[src/rtl/align_sched_ctrl_pkg.sv]
// Shared types and widths for the alignment run sequencer.
package align_sched_ctrl_pkg;

  localparam int unsigned DEF_LEN_WIDTH  = 8;
  localparam int unsigned DIAG_WIDTH     = DEF_LEN_WIDTH + 1;
  localparam int unsigned SCORE_WIDTH    = 16;
  localparam int unsigned ROW_BITS_WIDTH = 8;
  localparam int unsigned COL_BITS_WIDTH = 8;

  typedef enum logic [2:0] {
    IDLE,
    COMPUTE,
    DRAIN,
    CAPTURE,
    RESULT
  } align_state_t;

  // Final maximum as returned on the result port.
  typedef struct packed {
    logic [SCORE_WIDTH-1:0]    score;
    logic [ROW_BITS_WIDTH-1:0] row;
    logic [COL_BITS_WIDTH-1:0] col;
  } max_result_t;

endpackage

[src/rtl/align_sched_ctrl_valid_delay_line.sv]
// 1-bit valid shift register; out_valid is in_valid delayed DEPTH cycles.
// any_pending_c flags any valid still travelling through the line.
module valid_delay_line #(
  parameter int unsigned DEPTH = 2
) (
  input  logic clk,
  input  logic rst_n,
  input  logic in_valid,
  output logic out_valid,
  output logic any_pending_c
);

  logic [DEPTH-1:0] shift_q;
  logic [DEPTH-1:0] shift_d;

  // Shift new valid in at bit 0; the oldest bit falls off the top.
  always_comb begin
    shift_d = DEPTH'({shift_q, in_valid});
  end

  // Shift register with async clear.
  always_ff @(posedge clk or negedge rst_n) begin
    if (!rst_n) shift_q <= '0;
    else        shift_q <= shift_d;
  end

  assign out_valid     = shift_q[DEPTH-1];
  assign any_pending_c = |shift_q;

endmodule

[src/rtl/align_sched_ctrl.sv]
// Sequencer for one local-alignment run: drives the PE wavefront, the
// max-register write enable, and returns the final max over valid/ready.
// Optional: ALIGN_SCHED_PERF_CNT_EN adds cycle_cnt (start accept to result).
module align_sched_ctrl
  import align_sched_ctrl_pkg::*;
#(
  parameter int unsigned LEN_WIDTH  = DEF_LEN_WIDTH,
  parameter int unsigned PE_LATENCY = 2
) (
  input  logic                      clk,
  input  logic                      rst_n,
  input  logic                      start,
  input  logic [LEN_WIDTH-1:0]      query_len,
  input  logic [LEN_WIDTH-1:0]      ref_len,
  output logic                      busy,
  output logic                      pe_en,
  output logic [LEN_WIDTH:0]        diag_idx,
  output logic                      wr_en_max,
  input  logic [SCORE_WIDTH-1:0]    max_score_in,
  input  logic [ROW_BITS_WIDTH-1:0] max_row_in,
  input  logic [COL_BITS_WIDTH-1:0] max_col_in,
  output logic                      res_valid,
  input  logic                      res_ready,
  output logic [SCORE_WIDTH-1:0]    res_score,
  output logic [ROW_BITS_WIDTH-1:0] res_row,
  output logic [COL_BITS_WIDTH-1:0] res_col
`ifdef ALIGN_SCHED_PERF_CNT_EN
  ,
  output logic [31:0]               cycle_cnt
`endif
);

  localparam int unsigned DIAG_W = LEN_WIDTH + 1;

  align_state_t      state_q,     state_d;
  logic [DIAG_W-1:0] n_diag_q,    n_diag_d;
  logic [DIAG_W-1:0] diag_q,      diag_d;
  logic              zero_res_q,  zero_res_d;
  logic              pe_en_q,     pe_en_d;
  logic              busy_q,      busy_d;
  logic              res_valid_q, res_valid_d;
  max_result_t       res_q,       res_d;
  logic              accept_c;
  logic              any_pending_c;

  // Delays pe_en by the PE pipeline depth to form the max-register enable.
  valid_delay_line #(
    .DEPTH (PE_LATENCY)
  ) u_delay (
    .clk           (clk),
    .rst_n         (rst_n),
    .in_valid      (pe_en_q),
    .out_valid     (wr_en_max),
    .any_pending_c (any_pending_c)
  );

  // Next-state and registered-output logic for the run sequence.
  always_comb begin
    state_d     = state_q;
    n_diag_d    = n_diag_q;
    diag_d      = diag_q;
    zero_res_d  = zero_res_q;
    pe_en_d     = 1'b0;
    res_valid_d = res_valid_q;
    res_d       = res_q;
    accept_c    = 1'b0;

    unique case (state_q)
      IDLE: begin
        if (start) begin
          accept_c = 1'b1;
          n_diag_d = DIAG_W'(query_len) + DIAG_W'(ref_len) - DIAG_W'(1);
          diag_d   = '0;
          if ((query_len == '0) || (ref_len == '0)) begin
            zero_res_d = 1'b1;
            state_d    = CAPTURE;
          end else begin
            zero_res_d = 1'b0;
            pe_en_d    = 1'b1;
            state_d    = COMPUTE;
          end
        end
      end
      COMPUTE: begin
        // diag_idx holds its last value once the final diagonal is issued.
        if (diag_q == (n_diag_q - DIAG_W'(1))) begin
          state_d = DRAIN;
        end else begin
          pe_en_d = 1'b1;
          diag_d  = diag_q + DIAG_W'(1);
        end
      end
      DRAIN: begin
        // Line empty means the last enable reached the max register last
        // cycle; this cycle lets that update settle before capture.
        if (!any_pending_c) state_d = CAPTURE;
      end
      CAPTURE: begin
        res_d       = zero_res_q ? '0 : max_result_t'{max_score_in, max_row_in, max_col_in};
        res_valid_d = 1'b1;
        state_d     = RESULT;
      end
      RESULT: begin
        if (res_valid_q && res_ready) begin
          res_valid_d = 1'b0;
          state_d     = IDLE;
        end
      end
      default: state_d = IDLE;
    endcase

    busy_d = (state_d != IDLE);
  end

  // State and output registers.
  always_ff @(posedge clk or negedge rst_n) begin
    if (!rst_n) begin
      state_q     <= IDLE;
      n_diag_q    <= '0;
      diag_q      <= '0;
      zero_res_q  <= 1'b0;
      pe_en_q     <= 1'b0;
      busy_q      <= 1'b0;
      res_valid_q <= 1'b0;
      res_q       <= '0;
    end else begin
      state_q     <= state_d;
      n_diag_q    <= n_diag_d;
      diag_q      <= diag_d;
      zero_res_q  <= zero_res_d;
      pe_en_q     <= pe_en_d;
      busy_q      <= busy_d;
      res_valid_q <= res_valid_d;
      res_q       <= res_d;
    end
  end

  assign busy      = busy_q;
  assign pe_en     = pe_en_q;
  assign diag_idx  = diag_q;
  assign res_valid = res_valid_q;
  assign res_score = res_q.score;
  assign res_row   = res_q.row;
  assign res_col   = res_q.col;

`ifdef ALIGN_SCHED_PERF_CNT_EN
  logic [31:0] cnt_q, cnt_d;

  // Run-length counter: the accept cycle counts as 1; stops when the result
  // becomes valid and saturates at all-ones.
  always_comb begin
    cnt_d = cnt_q;
    if (accept_c) begin
      cnt_d = 32'd1;
    end else if (busy_q && !res_valid_q && (cnt_q != '1)) begin
      cnt_d = cnt_q + 32'd1;
    end
  end

  // Counter register.
  always_ff @(posedge clk or negedge rst_n) begin
    if (!rst_n) cnt_q <= '0;
    else        cnt_q <= cnt_d;
  end

  assign cycle_cnt = cnt_q;
`endif

endmodule

[config.mk]
export PLATFORM = asap7
export DESIGN_NAME = align_sched_ctrl
export DESIGN_NICKNAME = d
export VERILOG_FILES = /design/src/rtl/align_sched_ctrl_pkg.sv /design/src/rtl/align_sched_ctrl_valid_delay_line.sv /design/src/rtl/align_sched_ctrl.sv
export SDC_FILE = /design/constraint.sdc
export NUM_CORES = 1
export LEC_CHECK = 0
export ABC_AREA = 1
export BUFFER_PORTS_ARGS = -buffer_cell BUFx2_ASAP7_75t_R
export CAP_MARGIN = 20
export CORE_MARGIN = 2.5
export CORE_UTILIZATION = 40
export CORNER = TC
export CTS_CLUSTER_SIZE = 8
export DETAILED_ROUTE_END_ITERATION = 10
export PLACE_DENSITY_LB_ADDON = 0.12
export SYNTH_ARGS = -nofsm -noshare
export SYNTH_HDL_FRONTEND = slang
export SYNTH_SLANG_ARGS = --single-unit
[constraint.sdc]
# times in ps, capacitances in fF
create_clock -name clk -period 450 [get_ports clk]
set_input_delay 90 -clock clk [delete_from_list [all_inputs] [get_ports clk]]
set_output_delay 90 -clock clk [all_outputs]
set_load 0.5 [all_outputs]
==> metrics.sh, run 1 <==
RUN_STATUS='completed'
FINAL_CELL_AREA_UM2=70.77
ARRIVAL_PS=418
MAXIMUM_OPERATING_FREQUENCY_MHz=2676
PLACEMENT_ROWS=43
MAX_CAP_VIOL_COUNT=0
PLACE_CONGESTION=0.5414
FINAL.SETUP_SKEW_PS=3.776
ANTENNADIODECOUNT=0
ANT_NETS=0
POST_LAYOUT_NONFILLER_INSTANCES=682
LAYOUT-DRIVE-GT1-SHARE_PCT=29.19
FINALWORSTSETUPSLACK_PS=76.24
CLK_PATH_BUF_DEPTH=2
HTREE_NUM_LEVELS=3
WORSTPATHCELLLIST='NAND2x2, NOR2x2, NAND2x2, AOI21x1, INVx1, OAI21x1, NOR2x1, NAND2x1, OAI21x1, BUFx3, NAND3x1, NAND2x2'
POST_SYNTHESIS_CELL_AREA_UM2=57.93
CRITICAL_PATH.ENDPOINT_TYPE='flip-flop'
WORSTSETUPPATHTYPE='reg -> reg'
NUMBER_OF_SINKS_HANDLED_BY_CLOCK_TREE_SYNTHESIS=59
SYNTH_MOST_COMMON_CELL='INVx1'
DRC_VIOLATIONS_LEFT=0
DR_WL_M4_UM=112
INITIAL_CORE_UTIL_PCT=41.62
FINAL_REPORT_MAX_SLEW_VIOLATION_COUNT=0
ROUTED_WIRELENGTH_NORMALIZED_BY_INSTANCE_COUNT_UM=1.886
POST_CTS.REPAIR.SETUP_BUFFERS=0
DIE-HEIGHT_UM=17.03
SYN_AREA_PER_CELL_UM2=0.1317
WORST_PIN_SLEW_PS=230.3
CHIPWIDTH_UM=17.03
GRT_REMAINING_OVERFLOW=0
WORST_PATH_LARGEST_CELL_DELAY_PS=91
TOTALWIRELENGTH_MM=1.286
FIRSTDRTPASSITERS=4
PERIOD_MINUS_SLACK_PS=373.8
DESIGN_POWER_TOTAL_mW=0.8665
DETAIL_ROUTE.ITER0.VIOLATIONS=105
TCRIT_TCLK_FINAL_PCT=83.06
FLOORPLAN.CORE_AREA_UM2=139.2
PATH_BUF_INV=2
PLACE_INST=667
RESIZE_COUNT_POST_CTS=0
FILLCELLCOUNT=761
POWERDENSITY_mW_PER_MM2=12240
VDD_DROP_MAX_mV=3.655
POSTSYNTH.ASYNCRESETSHARE_PCT=100.0
GRT_PASS1_WL_MM=2.009
MAXIMUM_NUMBER_OF_PINS_ON_ONE_NET_BEFORE_GLOBAL_ROUTE_REPAIR=45
SYNTH.DISTINCT_CELLS=28
GRT_PASS1_VIAS=3862
SYNTH_COMMONEST_CELLS='INVx1 (78), DFFASRHQNx1 (59), AO21x1 (47), AND3x1 (43), NOR2x1 (34)'
FIN_TNS_SETUP_PS=0
SETUP_REPAIR_AFTER_GLOBAL_ROUTING_MISSED_ITS_MARGIN='no'
CRITICAL-PATH-TOP-DELAY-FAMILY='simple AND/OR/NAND/NOR gates'
RATIO_OF_ROUTED_VIAS_TO_STANDARD_CELLS=6.110
SYNTHTOPCELLSBYAREA='DFFASRHQNx1 (39%), AO21x1 (7.1%), AND3x1 (6.5%)'
SYNTHCELLS=440
HOLD_VIOLATIONS=0
AREA_GROWTH_PCT=22.18
PROPORTION_OF_SYNTHESIZED_CHIP_AREA_IN_SEQUENTIAL_CELLS_PCT=38.61
SLEW_HEADROOM_PCT=28.02
PRE_CTS_SLACK_PS=43.86
SYNTH_SEQ_CELLS=59
AREA_OF_THE_DIE_UM2=290.1
CRITPATHLAUNCHTYPE='flip-flop'
YOSYSWARNINGCOUNT=1
WL_M2_UM=489
PATH_MAX_FANOUT=7
CRIT_PATH_FREQUENT_CELL='NAND2x2'
TIMING.HOLD.WORST.CLASS='reg -> reg'
VIAS=4167
CLOCK_TREE_ROOT='BUFx4'
M3_WIRELENGTH_UM=569
BUFFER_PORTS.INSERTED=96
IO-PIN-COUNT=97
PATH_CLK_SLEW_PS=20
CTSHOLDBUFFERS=0
CRITPATHREQUIREDTIME_PS=494
YOSYS.AREA.TOP_TYPE='DFFASRHQNx1'
GRT_UTIL_ALL_LAYERS_PCT=5.498
SYNTH.TOP_CELL.AREA_SHARE_PCT=38.61
LEAKAGE_nW=50.47
NUMCTSBUFFERS=9
DP_HPWL_MM=1.044
LAYOUT.NETS=648
CLOCK_LATENCY_REPORTED_FOR_THE_LATE_SIDE_OF_THE_WORST_SKEW_PAIR_PS=62
PLACEDINSTANCEAREA_UM2=68.89
FINALSETUPVIOLCOUNT=0
CP_SLOWEST_CELL='DFFASRHQNx1'
TRITONCTS_CLOCK_TREE='built'
YS_DOMINANT_REG_CELL='DFFASRHQNx1'
-- worst register-to-register path, stage by stage (launching register included) --
cell and delay [ps]:
DFFASRHQNx1 91, NAND2x2 41, NOR2x2 29, NAND2x2 20, AOI21x1 16, INVx1 17
OAI21x1 14, NOR2x1 19, NAND2x1 13, OAI21x1 23, BUFx3 38, NAND3x1 22
NAND2x2 13
-- layout make-up --
class	instances	area [µm²]	share of cell area, %
clock buffer	13	1.706	2.410
clock inverter	2	0.1750	0.2472
inverter	81	3.587	5.068
multi-input combinational	277	30.06	42.48
sequential	59	22.37	31.60
tap	86	2.508	3.543
tie	59	2.581	3.646
timing repair buffer	105	7.786	11.00
-- registers in the layout (all words and copies together), names as in the netlist --
signal and cells:
res_score 16, diag_idx 9, n_diag_q 9, res_col 8, res_row 8, state_q 3, u_delay.shift_q 2, busy 1
pe_en 1, res_valid 1, zero_res_q 1
-- kinds of logic after synthesis --
logic type	after synthesis	synth area share (%)
compound gates	89	15.53
xor+xnor	19	5.261
fa+ha+maj	4	1.410
buf+inv	103	9.414
flops	59	38.61
other cells	1	0.07551
simple gates	165	29.70
-- per-stage QoR --
step,utilization [%],hold slack [ps]
floorplan,-,49.09
global placement,49.50,49.62
detailed placement,49.50,49.56
CTS,50.85,49.07
global route,50.85,49.54
finish,50.85,48.68
-- final timing paths --
kind	slack (ps)	startpoint	to	depth (start not counted)
setup reg to reg	76	n_diag_q[2]$_DFFE_PN0P_	diag_idx[8]$_DFFE_PN0P_	12
setup / recovery	76	n_diag_q[2]$_DFFE_PN0P_	diag_idx[8]$_DFFE_PN0P_	12
min in group asynchronous	62	rst_n	diag_idx[1]$_DFFE_PN0P_	1
max in group asynchronous	279	rst_n	res_row[4]$_DFFE_PN0P_	2
hold reg to reg	49	pe_en$_DFF_PN0_	u_delay.shift_q[0]$_DFF_PN0_	1
hold / removal	49	pe_en$_DFF_PN0_	u_delay.shift_q[0]$_DFF_PN0_	1
-- routing by layer --
metal | part of all wire [%] | track usage, % | up-vias
M1 | - | - | 1627
M2 | 38 | 11.39 | 2264
M3 | 44 | 10.11 | 191
M4 | 8.7 | 2.367 | 81
M5 | 8.9 | 3.267 | 4
M6 | 0 | 0 | 0
M7 | 0 | 0 | -
-- layout by cell type (no fill, tap or decap), types with 5 or more instances in the layout --
master	count
NOR2x1	34
TIEHIx1	59
BUFx3	9
BUFx4	9
AO21x1	47
XOR2x2	9
AOI21x1	13
INVx1	78
AND3x1	43
XNOR2x2	10
AND2x2	8
NAND3x1	16
NAND2x1	28
NOR3x1	6
OR4x1	5
DFFASRHQNx1	59
OAI21x1	25
BUFx2	96
NAND2x2	14
-- report_power, final --
group / total [mW] / leakage [nW] / switching (mW) / internal (mW)
Clock: 0.130 / 2.44 / 0.0571 / 0.0731
Combinational: 0.465 / 38.8 / 0.261 / 0.204
Sequential: 0.271 / 9.28 / 0.0458 / 0.226
Power figures use the tool's default switching activity.
==> run 2: changes to the inputs <==
==> constraint.sdc (replaced) <==
# times in ps, capacitances in fF
create_clock -name clk -period 340 [get_ports clk]
set_input_delay 68 -clock clk [delete_from_list [all_inputs] [get_ports clk]]
set_output_delay 68 -clock clk [all_outputs]
set_load 0.5 [all_outputs]
==> run 2 against run 1 <==
  * Die area unchanged
  * Register-to-register slack got worse by 70 ps
  * Sequential power increased by 27%
  * Critical path type unchanged
  * Clock skew about the same
==> metrics.sh, run 2 (synthesis results as in run 1) <==
PLACEMENT_ROWS=43  # unchanged
TRITONCTS_CLOCK_TREE='built'
HOLD_VIOLATIONS=0  # unchanged
GRT_REMAINING_OVERFLOW=0  # unchanged
AREA_OF_THE_DIE_UM2=290.1  # unchanged
MAXIMUM_OPERATING_FREQUENCY_MHz=3000  # +12%
ROUTED_WIRELENGTH_NORMALIZED_BY_INSTANCE_COUNT_UM=1.821  # -3.4%
ANTENNADIODECOUNT=0  # unchanged
CRITPATHREQUIREDTIME_PS=384  # -111 ps
POWERDENSITY_mW_PER_MM2=16550  # +35%
TIMING.HOLD.WORST.CLASS='in -> async'
FLOORPLAN.CORE_AREA_UM2=139.2  # unchanged
MULTI_INPUT_AREA_UM2=30.20  # +0.44%
CLOCK_LATENCY_REPORTED_FOR_THE_LATE_SIDE_OF_THE_WORST_SKEW_PAIR_PS=62  # about the same
LAYOUT-DRIVE-GT1-SHARE_PCT=33.44  # +4.2 points
HTREE_NUM_LEVELS=3  # unchanged
CRITICAL_PATH.ENDPOINT_TYPE='flip-flop'
GRT_PASS1_VIAS=3952  # +2.3%
FINAL_REPORT_MAX_SLEW_VIOLATION_COUNT=0  # unchanged
SEQ_POWER_SHARE_PCT=28.0  # -3.3 points
SWITCHING_SHARE_PCT=40.87  # -1.1 points
DETAIL_ROUTE.ITER0.VIOLATIONS=61  # -42%
PWR-SHARE-COMB_PCT=58.0  # +4.4 points
CRITICAL-PATH-TOP-DELAY-FAMILY='simple AND/OR/NAND/NOR gates'
VDD_DROP_MAX_mV=4.344  # +19%
LAYOUT_COMMON_CELLS='BUFx2 (96), INVx1 (77), DFFASRHQNx1 (59), TIEHIx1 (59), AO21x1 (47)'
PERIOD_MINUS_SLACK_PS=333.4  # -40.41 ps
CRITPATHLAUNCHTYPE='flip-flop'
VIAS=4251  # +2.0%
NUMCTSBUFFERS=9  # unchanged
CP_SLOWEST_CELL='DFFASRHQNx1'
GRT_UTIL_ALL_LAYERS_PCT=5.456  # -0.043 points
MAX_CAP_VIOL_COUNT=0  # unchanged
SLEW_HEADROOM_PCT=61.54  # +34 points
SHARE_CLK_OF_TOTAL_POWER_PCT=14.1  # -0.9 points
MOST_COMMON_CELL_AFTER_LAYOUT_FILL_AND_TAPS_ASIDE='BUFx2'
RUN_STATUS='completed'
CHIPWIDTH_UM=17.03  # unchanged
PRE_CTS_SLACK_PS=-42.94  # -86.80 ps
NUMBER_OF_SINKS_HANDLED_BY_CLOCK_TREE_SYNTHESIS=59  # unchanged
DP_HPWL_MM=1.055  # +1.1%
TOTALWIRELENGTH_MM=1.306  # +1.6%
AREA_GROWTH_PCT=28.22
ARRIVAL_PS=377  # -41 ps
CELLINTERNALPOWER_mW=0.7269  # +45%
PLACE_INST=689  # +3.3%
FINALSETUPVIOLCOUNT=0  # unchanged
LAYOUT.NETS=683  # +5.4%
PATH_MAX_FANOUT=6  # -1
PLACE_CONGESTION=0.5457  # +0.79%
DESIGN_POWER_TOTAL_mW=1.229  # +42%
WORST_PIN_SLEW_PS=123.1  # -107.3 ps
CRIT_PATH_FREQUENT_CELL='NAND2x2'
POST_LAYOUT_NONFILLER_INSTANCES=717  # +5.1%
FIRSTDRTPASSITERS=4  # unchanged
FILLCELLCOUNT=784  # +3.0%
CLOCK_TREE_ROOT='BUFx4'
TCRIT_TCLK_FINAL_PCT=98.05  # +15 points
LARGEST_REGISTER_FF_COUNT=16  # unchanged
CLK_PATH_BUF_DEPTH=2  # unchanged
WORSTPATHCELLLIST='NAND2x2, NOR2x2, NAND2x2, AOI21x1, INVx1, OAI21x1, NOR2x1, NAND2x1, OAI21x1, BUFx6f, NAND3x1, NAND2x2'
PATH_CLK_SLEW_PS=20  # about the same
LEAKAGE_nW=55.40  # +9.8%
INITIAL_CORE_UTIL_PCT=41.62  # unchanged
ANT_NETS=0  # unchanged
DRC_VIOLATIONS_LEFT=0  # unchanged
BUFFER_PORTS.INSERTED=96  # unchanged
RATIO_OF_ROUTED_VIAS_TO_STANDARD_CELLS=5.929  # -3.0%
GRT_PASS1_WL_MM=2.004  # -0.25%
FINALWORSTSETUPSLACK_PS=6.643  # -69.59 ps
SETUP_REPAIR_AFTER_GLOBAL_ROUTING_MISSED_ITS_MARGIN='yes'
SWITCHING_POWER_mW=0.5025  # +38%
DIE-HEIGHT_UM=17.03  # unchanged
IO-PIN-COUNT=97  # unchanged
PATH_BUF_INV=2  # unchanged
WORST_PATH_LARGEST_CELL_DELAY_PS=79  # -12 ps
WORSTSETUPPATHTYPE='reg -> reg'
FINAL.SETUP_SKEW_PS=3.798  # +0.02210 ps
MAXIMUM_NUMBER_OF_PINS_ON_ONE_NET_BEFORE_GLOBAL_ROUTE_REPAIR=44  # -2.2%
SEQCELLAREA_UM2=22.37  # unchanged
run 2: cell count changes in the layout (fill, tap and decap cells not counted), sizes merged:
cell  delta
BUF     +35
run 2: final timing paths:
check,startpoint,to,slack [ps],cells after the start
max,n_diag_q[1]$_DFFE_PN0P_,diag_idx[7]$_DFFE_PN0P_,7,12
min,rst_n,res_col[4]$_DFFE_PN0P_,12,1
max reg2reg,n_diag_q[1]$_DFFE_PN0P_,diag_idx[7]$_DFFE_PN0P_,7,12
min reg2reg,pe_en$_DFF_PN0_,u_delay.shift_q[0]$_DFF_PN0_,48,1
max in group asynchronous,rst_n,zero_res_q$_DFFE_PN0P_,241,2
min in group clk,res_ready,res_valid$_DFFE_PN0P_,33,3
run 2: timing repair:
| item | 4_1_cts | 5_1_grt |
|---|---|---|
| setup buffers | 2 | 9 |
| gates cloned | 0 | 2 |
| resized for setup | 0 | 4 |
| hold buffers | 0 | 0 |
| pin swaps | 0 | 11 |
| endpoints found under the setup margin | 9 | 9 |
run 2: cell type report:
class                           count  area share, %
Tap cell                           86          3.377
Clock buffer                       13          2.297
Clock inverter                      2         0.2356
Tie cell                           59          3.475
Sequential cell                    59          30.11
Timing Repair Buffer              140          15.00
Inverter                           81          4.849
Multi-Input combinational cell    277          40.66
run 2: layer usage:
| metal | wire length, µm | GRT usage, % |
|---|---|---|
| M2 | 492 | 11.43 |
| M3 | 607 | 10.49 |
| M4 | 115 | 2.189 |
| M5 | 90 | 2.647 |
| M6 | 0 | 0 |
| M7 | 0 | 0 |
run 2: per-stage QoR:
step           util, %  hold WS [ps]  TNS, ps  instance area [µm²]
2_1_floorplan        -         46.84   -14.61                60.48
3_3_place_gp     51.06         49.60   -76.96                71.06
5_1_grt          53.36         10.93   -52.85                74.27
3_5_place_dp     51.06         49.75   -103.3                71.06
6_report         53.36         11.68        0                74.27
4_1_cts          52.54         12.08        0                73.12
run 2: power by group through the flow:
stage                     Clock, mW  Sequential, mW  Combinational, mW
final                         0.173           0.344              0.713
after global routing          0.183           0.348              0.754
after CTS                     0.176           0.345              0.684
after detailed placement          0           0.351              0.676
after global placement            0           0.351              0.669
after floorplan                   0           0.342              0.516
